**src/rtl/mon_host_link.sv**
```systemverilog
// Host end of the monitor serial link: 40-bit frame TX/RX, full duplex.
// Optional even parity bit in both directions: define MON_LINK_PARITY_EN.
module mon_host_link #(
  parameter int DATA_W   = 40,
  parameter int BIT_CLKS = 4,
  parameter int GAP_BITS = 2
) (
  input  logic              mon_clk,
  input  logic              rst_n,
  input  logic [DATA_W-1:0] tx_data,
  input  logic              tx_valid,
  output logic              tx_ready,
  output logic              to_mon,
  input  logic              from_mon,
  output logic [DATA_W-1:0] rx_data,
  output logic              rx_valid,
  output logic              rx_err,
  output logic              tx_busy
);

`ifdef MON_LINK_PARITY_EN
  localparam bit PAR_EN = 1'b1;
`else
  localparam bit PAR_EN = 1'b0;
`endif

  localparam int CW = (BIT_CLKS > 1) ? $clog2(BIT_CLKS) : 1;
  localparam int BW = $clog2(DATA_W + GAP_BITS + 1);
  localparam logic [CW-1:0] C_LAST = CW'(BIT_CLKS - 1);
  localparam logic [CW-1:0] C_MID  = CW'(BIT_CLKS / 2);
  localparam logic [CW-1:0] C_ONE  = CW'(1);
  localparam logic [BW-1:0] B_LAST = BW'(DATA_W - 1);
  localparam logic [BW-1:0] G_LAST = BW'(GAP_BITS - 1);

  typedef enum logic [2:0] {
    T_IDLE, T_START, T_DATA, T_PAR, T_STOP, T_GAP
  } tx_state_t;

  typedef enum logic [2:0] {
    R_IDLE, R_START, R_DATA, R_PAR, R_STOP
  } rx_state_t;

  tx_state_t         tx_st, tx_nx;
  logic [CW-1:0]     tx_cyc, tx_cyc_nx;
  logic [BW-1:0]     tx_bit, tx_bit_nx;
  logic [DATA_W-1:0] tx_sh, tx_sh_nx;
  logic              tx_par, tx_par_nx;
  logic              tx_end;

  rx_state_t         rx_st, rx_nx;
  logic [CW-1:0]     rx_cyc, rx_cyc_nx;
  logic [BW-1:0]     rx_bit, rx_bit_nx;
  logic [DATA_W-1:0] rx_sh, rx_sh_nx;
  logic              rx_pb, rx_pb_nx;
  logic [DATA_W-1:0] rx_data_nx;
  logic              rx_valid_nx, rx_err_nx;
  logic              armed, armed_nx;
  logic              s1, s2, prev;
  logic              rx_mid, rx_last;

  // TX state register
  always_ff @(posedge mon_clk or negedge rst_n) begin
    if (!rst_n) begin
      tx_st  <= T_IDLE;
      tx_cyc <= '0;
      tx_bit <= '0;
      tx_sh  <= '0;
      tx_par <= 1'b0;
    end else begin
      tx_st  <= tx_nx;
      tx_cyc <= tx_cyc_nx;
      tx_bit <= tx_bit_nx;
      tx_sh  <= tx_sh_nx;
      tx_par <= tx_par_nx;
    end
  end

  // TX next state; the line level is decoded from state so reset idles it at once
  always_comb begin
    tx_nx     = tx_st;
    tx_cyc_nx = tx_cyc;
    tx_bit_nx = tx_bit;
    tx_sh_nx  = tx_sh;
    tx_par_nx = tx_par;
    tx_ready  = 1'b0;
    to_mon    = 1'b1;
    tx_end    = (tx_cyc == C_LAST);
    if (tx_st != T_IDLE)
      tx_cyc_nx = tx_end ? '0 : tx_cyc + 1'b1;
    unique case (tx_st)
      T_IDLE: begin
        tx_ready = 1'b1;
        if (tx_valid) begin
          tx_nx     = T_START;
          tx_sh_nx  = tx_data;
          tx_par_nx = ^tx_data;
          tx_cyc_nx = '0;
          tx_bit_nx = '0;
        end
      end
      T_START: begin
        to_mon = 1'b0;
        if (tx_end) tx_nx = T_DATA;
      end
      T_DATA: begin
        to_mon = tx_sh[DATA_W-1];
        if (tx_end) begin
          tx_sh_nx = {tx_sh[DATA_W-2:0], 1'b0};
          if (tx_bit == B_LAST) begin
            tx_bit_nx = '0;
            tx_nx     = PAR_EN ? T_PAR : T_STOP;
          end else begin
            tx_bit_nx = tx_bit + 1'b1;
          end
        end
      end
      T_PAR: begin
        to_mon = tx_par;
        if (tx_end) tx_nx = T_STOP;
      end
      T_STOP: begin
        if (tx_end)
          tx_nx = (GAP_BITS > 0) ? T_GAP : T_IDLE;
      end
      T_GAP: begin
        if (tx_end) begin
          if (tx_bit == G_LAST) begin
            tx_bit_nx = '0;
            tx_nx     = T_IDLE;
          end else begin
            tx_bit_nx = tx_bit + 1'b1;
          end
        end
      end
      default: tx_nx = T_IDLE;
    endcase
  end

  assign tx_busy = ~tx_ready;

  // from_mon synchronizer plus one-cycle history for falling-edge detect
  always_ff @(posedge mon_clk or negedge rst_n) begin
    if (!rst_n) begin
      s1   <= 1'b1;
      s2   <= 1'b1;
      prev <= 1'b1;
    end else begin
      s1   <= from_mon;
      s2   <= s1;
      prev <= s2;
    end
  end

  // RX state register and registered outputs
  always_ff @(posedge mon_clk or negedge rst_n) begin
    if (!rst_n) begin
      rx_st    <= R_IDLE;
      rx_cyc   <= '0;
      rx_bit   <= '0;
      rx_sh    <= '0;
      rx_pb    <= 1'b0;
      rx_data  <= '0;
      rx_valid <= 1'b0;
      rx_err   <= 1'b0;
      armed    <= 1'b1;
    end else begin
      rx_st    <= rx_nx;
      rx_cyc   <= rx_cyc_nx;
      rx_bit   <= rx_bit_nx;
      rx_sh    <= rx_sh_nx;
      rx_pb    <= rx_pb_nx;
      rx_data  <= rx_data_nx;
      rx_valid <= rx_valid_nx;
      rx_err   <= rx_err_nx;
      armed    <= armed_nx;
    end
  end

  // RX next state; the edge cycle counts as cycle 0 of the start bit
  always_comb begin
    rx_nx       = rx_st;
    rx_cyc_nx   = rx_cyc;
    rx_bit_nx   = rx_bit;
    rx_sh_nx    = rx_sh;
    rx_pb_nx    = rx_pb;
    rx_data_nx  = rx_data;
    rx_valid_nx = 1'b0;
    rx_err_nx   = 1'b0;
    armed_nx    = armed | s2;
    rx_mid      = (rx_cyc == C_MID);
    rx_last     = (rx_cyc == C_LAST);
    if (rx_st != R_IDLE)
      rx_cyc_nx = rx_last ? '0 : rx_cyc + 1'b1;
    unique case (rx_st)
      R_IDLE: begin
        if (armed && prev && !s2) begin
          rx_nx     = R_START;
          rx_cyc_nx = C_ONE;
          rx_bit_nx = '0;
        end
      end
      R_START: begin
        if (rx_mid && s2) begin
          rx_nx = R_IDLE;
        end else if (rx_last) begin
          rx_nx = R_DATA;
        end
      end
      R_DATA: begin
        if (rx_mid)
          rx_sh_nx = {rx_sh[DATA_W-2:0], s2};
        if (rx_last) begin
          if (rx_bit == B_LAST) begin
            rx_bit_nx = '0;
            rx_nx     = PAR_EN ? R_PAR : R_STOP;
          end else begin
            rx_bit_nx = rx_bit + 1'b1;
          end
        end
      end
      R_PAR: begin
        if (rx_mid) rx_pb_nx = s2;
        if (rx_last) rx_nx = R_STOP;
      end
      R_STOP: begin
        if (rx_mid) begin
          rx_nx = R_IDLE;
          if (s2 && (!PAR_EN || (rx_pb == ^rx_sh))) begin
            rx_valid_nx = 1'b1;
            rx_data_nx  = rx_sh;
          end else begin
            rx_err_nx = 1'b1;
            armed_nx  = 1'b0;
          end
        end
      end
      default: rx_nx = R_IDLE;
    endcase
  end

endmodule
```
**config.mk**
```make
export PLATFORM = ihp-sg13g2
export DESIGN_NAME = mon_host_link
export DESIGN_NICKNAME = d
export VERILOG_FILES = /design/src/rtl/mon_host_link.sv
export SDC_FILE = /design/constraint.sdc
export NUM_CORES = 1
export LEC_CHECK = 0
export BUFFER_PORTS_ARGS = -buffer_cell sg13g2_buf_2
export CAP_MARGIN = 25
export CORE_MARGIN = 20
export CORE_UTILIZATION = 30
export DETAILED_ROUTE_END_ITERATION = 10
export HOLD_SLACK_MARGIN = 0.15
export PLACE_DENSITY = 0.54
export SETUP_SLACK_MARGIN = 0.15
export SKIP_CTS_REPAIR_TIMING = 1
export SYNTH_ARGS = -nofsm -noshare
export SYNTH_HDL_FRONTEND = slang
export SYNTH_SLANG_ARGS = --single-unit
```
**constraint.sdc**
```tcl
create_clock -name mon_clk -period 2.6 [get_ports mon_clk]
set_clock_uncertainty 0.1 [all_clocks]
set_input_delay 0.52 -clock mon_clk [delete_from_list [all_inputs] [get_ports mon_clk]]
set_output_delay 0.52 -clock mon_clk [all_outputs]
set_load 0.005 [all_outputs]
```
==> impl_metrics.json, run 1 <==
{
  "synth-simple-area-share": 0.1165,
  "die_h_um": 242.5,
  "drv_fanout": 1,
  "worstMarginPinSlew_ns": 0.3908,
  "drt-total-wl_um": 21230,
  "synth_comb_area_leader": "multiplexers",
  "routed_via_density": 5.859,
  "leakagePower_nw": 1658,
  "fmax_ghz": 0.5541,
  "dp_slack_ns": 0.8065,
  "clkPwrFrac": 0.351,
  "cp_max_fo": 8,
  "numCtsBuffers": 49,
  "area_delta_synth_final_pct": 20.61,
  "hold_path_class": "register to register",
  "h-tree-depth": 5,
  "seq_area_frac_synth": 0.5935,
  "crit_arrival_ns": 1.18,
  "holdWs_ns": 0.1976,
  "hold_violations": 0,
  "drive_above_1_share": 0.1877,
  "dp_cells": 716,
  "num_io_pins": 89,
  "cap_violations": 0,
  "fill_cells": 2441,
  "cts_tree": "done",
  "synthTopCellsByCount": "dfrbpq_1, a21oi_1, mux2_1",
  "grt-ovfl-total": 0,
  "diodes": 0,
  "muxShareOfSynthArea": 0.1210,
  "drv_slew": 0,
  "grt_start_max_net_pins": 17,
  "violations": "fanout limit",
  "syn_avg_cell_area_um2": 20.50,
  "min_period_ns": 1.805,
  "crit_path_start_kind": "register",
  "synth.distinct_cells": 32,
  "switching_share": 0.2059,
  "finalSetupViolCount": 0,
  "dpl.hpwl_um": 15620,
  "clock-root-buffer": "buf_8",
  "drtIter0Drc": 108,
  "status": "finished, violations left",
  "synth_top_area_cell": "dfrbpq_1",
  "grt_pass1_vias": 5011,
  "clockBufferDepth": 3,
  "yosysMostFrequentCell": "dfrbpq_1",
  "p_int_mw": 5.994,
  "synth_top_area_frac": 0.5935,
  "combPwrFrac": 0.140,
  "ant_nets": 0,
  "layoutNonFillerInstCount": 778,
  "p_sw_mw": 1.555,
  "place_congestion": 0.4951,
  "insertion_delay_ns": 0.37,
  "dr.pass1.iters": 4,
  "gr-usage-all-layers": 0.04879,
  "num_tap_cells": 0,
  "crit_required_ns": 1.98,
  "power_frac_seq": 0.510,
  "peakVddDrop_uv": 6933,
  "die_area_um2": 58800,
  "synthFlopType": "dfrbpq_1",
  "synth_xor_area_frac": 0.05547,
  "synth_cells": 600,
  "vias": 4558,
  "critPathKind": "register to output pin",
  "nets": 813,
  "grt_setup_unrepaired": "false",
  "slew_headroom": 0.8441,
  "drc": 0,
  "synth-compound-area-share": 0.08039,
  "finalSetupTns_ns": 0,
  "start_util": 0.3097,
  "postLayoutSetupSlackWorst_ns": 0.7952,
  "fp-row-count": 52,
  "endpoint_kind": "output pin",
  "min_period_over_period": 0.6941,
  "coreArea_um2": 39720,
  "synth_nets": 644,
  "wire_per_inst_um": 27.29,
  "yosys_warnings": 1,
  "antenna_found_initial": 0,
  "power_density_nw_per_um2": 509.0,
  "die_x_um": 242.5,
  "syn_area_um2": 12300,
  "clkTransAtPathRegs_ns": 0.03,
  "ys_ff_latch": 149,
  "grt_pass1_wl_um": 33390,
  "clock-sinks": 149,
  "portBuffers": 88,
  "synth.area.top_cells": "dfrbpq_1, mux2_1, a21oi_1"
}
[routing by layer]
| layer | wire length [µm] | part of all wire | GRT usage | vias to the layer above |
|---|---|---|---|---|
| Metal1 | - | - | - | 2501 |
| Metal2 | 11450 | 0.54 | 0.1170 | 2029 |
| Metal3 | 9699 | 0.46 | 0.08177 | 25 |
| Metal4 | 63 | 0.0030 | 0 | 3 |
| Metal5 | 10 | 0.00047 | 0 | - |
[logic make-up (layout without fill, tap and decap cells)]
| kind of cell | after synthesis | in the layout |
|---|---|---|
| simple gates | 166 | 166 |
| flops | 149 | 149 |
| compound gates | 106 | 106 |
| mux | 82 | 82 |
| buf+inv | 50 | 228 |
| xor+xnor | 47 | 47 |
[sequential cells by signal, summed over array words and instances (netlist names), 2 cells and up]
register  cells
rx_bit        6
rx_cyc        2
tx_st         3
rx_data      40
rx_sh        40
tx_bit        6
rx_st         3
tx_cyc        2
tx_sh        40
[through the flow]
step | utilization | total power, mW | area [µm²]
3_3_place_gp | 0.3333 | 4.929 | 13240
3_5_place_dp | 0.3333 | 4.941 | 13240
2_1_floorplan | - | 4.647 | 12300
6_report | 0.3735 | 7.551 | 14830
5_1_grt | 0.3735 | 7.894 | 14830
4_1_cts | 0.3726 | 7.610 | 14800
[worst paths after layout]
path / from / endpoint / slack [ns] / cells after the start
worst min register to register: tx_sh[6] / tx_sh[6] / 0.20 / 2
max in group asynchronous: rst_n / rx_sh[32] / 1.43 / 4
worst max-delay path: tx_st[2] / tx_busy / 0.80 / 4
worst min-delay path: tx_sh[6] / tx_sh[6] / 0.20 / 2
min in group asynchronous: rst_n / rx_sh[15] / 0.33 / 1
worst max register to register: rx_st[1] / rx_data[33] / 1.01 / 5
[cell type report]
cell class              instances  area [µm²]  share of cell area
clock buffers                  49        1504              0.1014
clock inverters                11       59.88            0.004036
inverters                      13       70.76            0.004770
multi-input cells             401        4592              0.3096
flip-flops and latches        149        7299              0.4921
repair buffers                155        1308             0.08818
[layout by cell type (no fill, tap or decap), types with 6 or more instances in the layout]
| cell | netlist | routed |
|---|---|---|
| nand3_1 | 7 | 7 |
| nand2_1 | 17 | 17 |
| a21oi_1 | 82 | 82 |
| and2_1 | 44 | 44 |
| buf_8 | 2 | 33 |
| or2_1 | 6 | 6 |
| dfrbpq_1 | 149 | 149 |
| o21ai_1 | 16 | 16 |
| xnor2_1 | 38 | 38 |
| xor2_1 | 9 | 9 |
| nor2_1 | 63 | 63 |
| inv_1 | 13 | 24 |
| buf_2 | 16 | 91 |
| mux2_1 | 82 | 82 |
| buf_1 | 18 | 62 |
| buf_16 | 0 | 16 |
| nor3_1 | 6 | 6 |
[power groups by stage]
stage	combinational, mW	clock, mW	sequential [mW]
2_1_floorplan	0.829	0	3.82
3_3_place_gp	1.06	0	3.87
3_5_place_dp	1.07	0	3.87
4_1_cts	1.07	2.68	3.85
5_1_grt	1.21	2.80	3.89
6_report	1.05	2.65	3.85
[worst max-delay path, stage by stage, from the launching register on]
cell and delay, ns:
dfrbpq_1 0.18, buf_1 0.13, nor3_1 0.24, inv_1 0.16, buf_2 0.12
(Power assumes the default switching activity.)
==> inputs of run 2 (changes only) <==
==> constraint.sdc (replaced) <==
create_clock -name mon_clk -period 1.69 [get_ports mon_clk]
set_clock_uncertainty 0.1 [all_clocks]
set_input_delay 0.338 -clock mon_clk [delete_from_list [all_inputs] [get_ports mon_clk]]
set_output_delay 0.338 -clock mon_clk [all_outputs]
set_load 0.005 [all_outputs]
==> run 2 against run 1 <==
Compared with the run above:
- the run still ends with fanout limit unresolved
- setup slack lost 0.56 ns
- via count grew 2.0%
- global-route usage is essentially flat
- clock-buffer cell count is the same
- non-clock buffer count grew 54
- core utilization grew 2.0 points
- register-to-register slack lost 0.75 ns
- critical endpoint is now to_mon
- largest cell class unchanged
- largest power group unchanged
- highest routed layer is now Metal4
==> impl_metrics.json, run 2 (same netlist as run 1, synthesis figures left out) <==
{
  "status": "finished, violations left",
  "violations": "fanout limit",
  "gr-usage-all-layers": 0.04923,
  "worstMarginPinSlew_ns": 0.3373,
  "cp_max_fo": 7,
  "final_common_cell": "dfrbpq_1",
  "h-tree-depth": 5,
  "num_io_pins": 89,
  "crit_required_ns": 1.25,
  "endpoint_kind": "output pin",
  "die_h_um": 242.5,
  "grt_pass1_vias": 5094,
  "hold_path_class": "input pin to register",
  "drive_above_1_share": 0.1899,
  "hold_violations": 0,
  "drv_slew": 0,
  "r2r_setup_slack_ns": 0.26,
  "wl_metal3_um": 10090,
  "insertion_delay_ns": 0.37,
  "peakVddDrop_uv": 12190,
  "power_density_nw_per_um2": 748.5,
  "finalSetupViolCount": 0,
  "area_delta_synth_final_pct": 27.02,
  "routed.top_layer": "Metal4",
  "drtIter0Drc": 128,
  "antenna_found_initial": 0,
  "vias": 4651,
  "diodes": 0,
  "start_util": 0.3097,
  "dpl.hpwl_um": 15910,
  "ant_nets": 0,
  "slew_headroom": 0.8655,
  "grt_setup_unrepaired": "true",
  "layout_common_cells": "dfrbpq_1, buf_2, a21oi_1, mux2_1, buf_1",
  "critPathKind": "register to output pin",
  "drv_fanout": 1,
  "num_tap_cells": 0,
  "routed_via_density": 5.590,
  "grt-ovfl-total": 0,
  "fmax_ghz": 0.6885,
  "grt_pass1_wl_um": 33440,
  "dr.pass1.iters": 4,
  "metal4_length_um": 18,
  "leakagePower_nw": 1618,
  "crit_arrival_ns": 1.01,
  "cts_tree": "done",
  "place_area_um2": 13360,
  "min_period_over_period": 0.8594,
  "finalSetupTns_ns": 0,
  "die_x_um": 242.5,
  "min_period_ns": 1.452,
  "coreArea_um2": 39720,
  "clock-sinks": 149,
  "crit_path_start_kind": "register",
  "portBuffers": 88,
  "die_area_um2": 58800,
  "numCtsBuffers": 49,
  "clkTransAtPathRegs_ns": 0.02,
  "wire_per_inst_um": 26.37,
  "reg_top3": "rx_data (40), rx_sh (40), tx_sh (40)",
  "drc": 0,
  "nets": 867,
  "fin_area_um2": 15620,
  "cap_violations": 0,
  "place_congestion": 0.4947,
  "grt_start_max_net_pins": 17,
  "wl_metal2_um": 11830,
  "clockBufferDepth": 3,
  "drt-total-wl_um": 21940,
  "clock-root-buffer": "buf_8",
  "fp-row-count": 52
}
==> run 2: cell types whose count changed in the layout (fill, tap and decap cells not counted) <==
cell	change
nor2_1	-1
or2_1	-1
buf_2	+7
nor2_2	+1
or2_2	+1
dlygate4sd3_1	+40
inv_1	-1
buf_4	+2
inv_2	+1
buf_1	+5
==> run 2: cell type report <==
cell class / instances / area (µm²)
inverter: 13 / 72.58
fill: 2416 / 24100
sequential: 149 / 7299
timing repair buffer: 209 / 2090
clock buffer: 49 / 1504
clock inverter: 11 / 59.88
multi-input combinational: 401 / 4598
==> run 2: final timing paths <==
path | endpoint | cells past startpoint | startpoint
max | to_mon | 5 | tx_st[0]
min | tx_sh[1] | 3 | tx_data[1]
max reg2reg | rx_sh[11] | 7 | rx_st[2]
min reg2reg | tx_sh[2] | 2 | tx_sh[2]
max in group asynchronous | rx_data[10] | 4 | rst_n
min in group asynchronous | rx_sh[1] | 2 | rst_n
==> run 2: critical path: stages (launching register included) <==
cell      delay [ns]
dfrbpq_1        0.21
buf_4           0.13
nor2_1          0.04
a22oi_1         0.09
or2_1           0.10
buf_2           0.08
==> run 2: power by group <==
part	switching (mW)	internal [mW]
registers	0.257	5.67
logic	0.923	0.802
clock network	1.22	2.82
==> run 2: stage by stage <==
| step | setup slack (ns) | util | std cells | power [mW] | hold slack, ns |
|---|---|---|---|---|---|
| finish | 0.2376 | 0.3933 | 832 | 11.69 | 0.1637 |
| global route | 0.1230 | 0.3933 | 832 | 12.24 | 0.1582 |
| CTS | 0.1525 | 0.3757 | 790 | 11.72 | -0.04634 |
| detailed placement | 0.1285 | 0.3363 | 730 | 7.630 | 0.08532 |
| global placement | 0.1287 | 0.3359 | 728 | 7.622 | 0.08401 |
| floorplan | 0.4226 | - | 600 | 7.150 | 0.08358 |
==> run 2: per-layer routing <==
layer	up-vias	track usage
Metal1	2610	-
Metal2	2033	0.1162
Metal3	8	0.08398
Metal4	0	0
Metal5	-	0
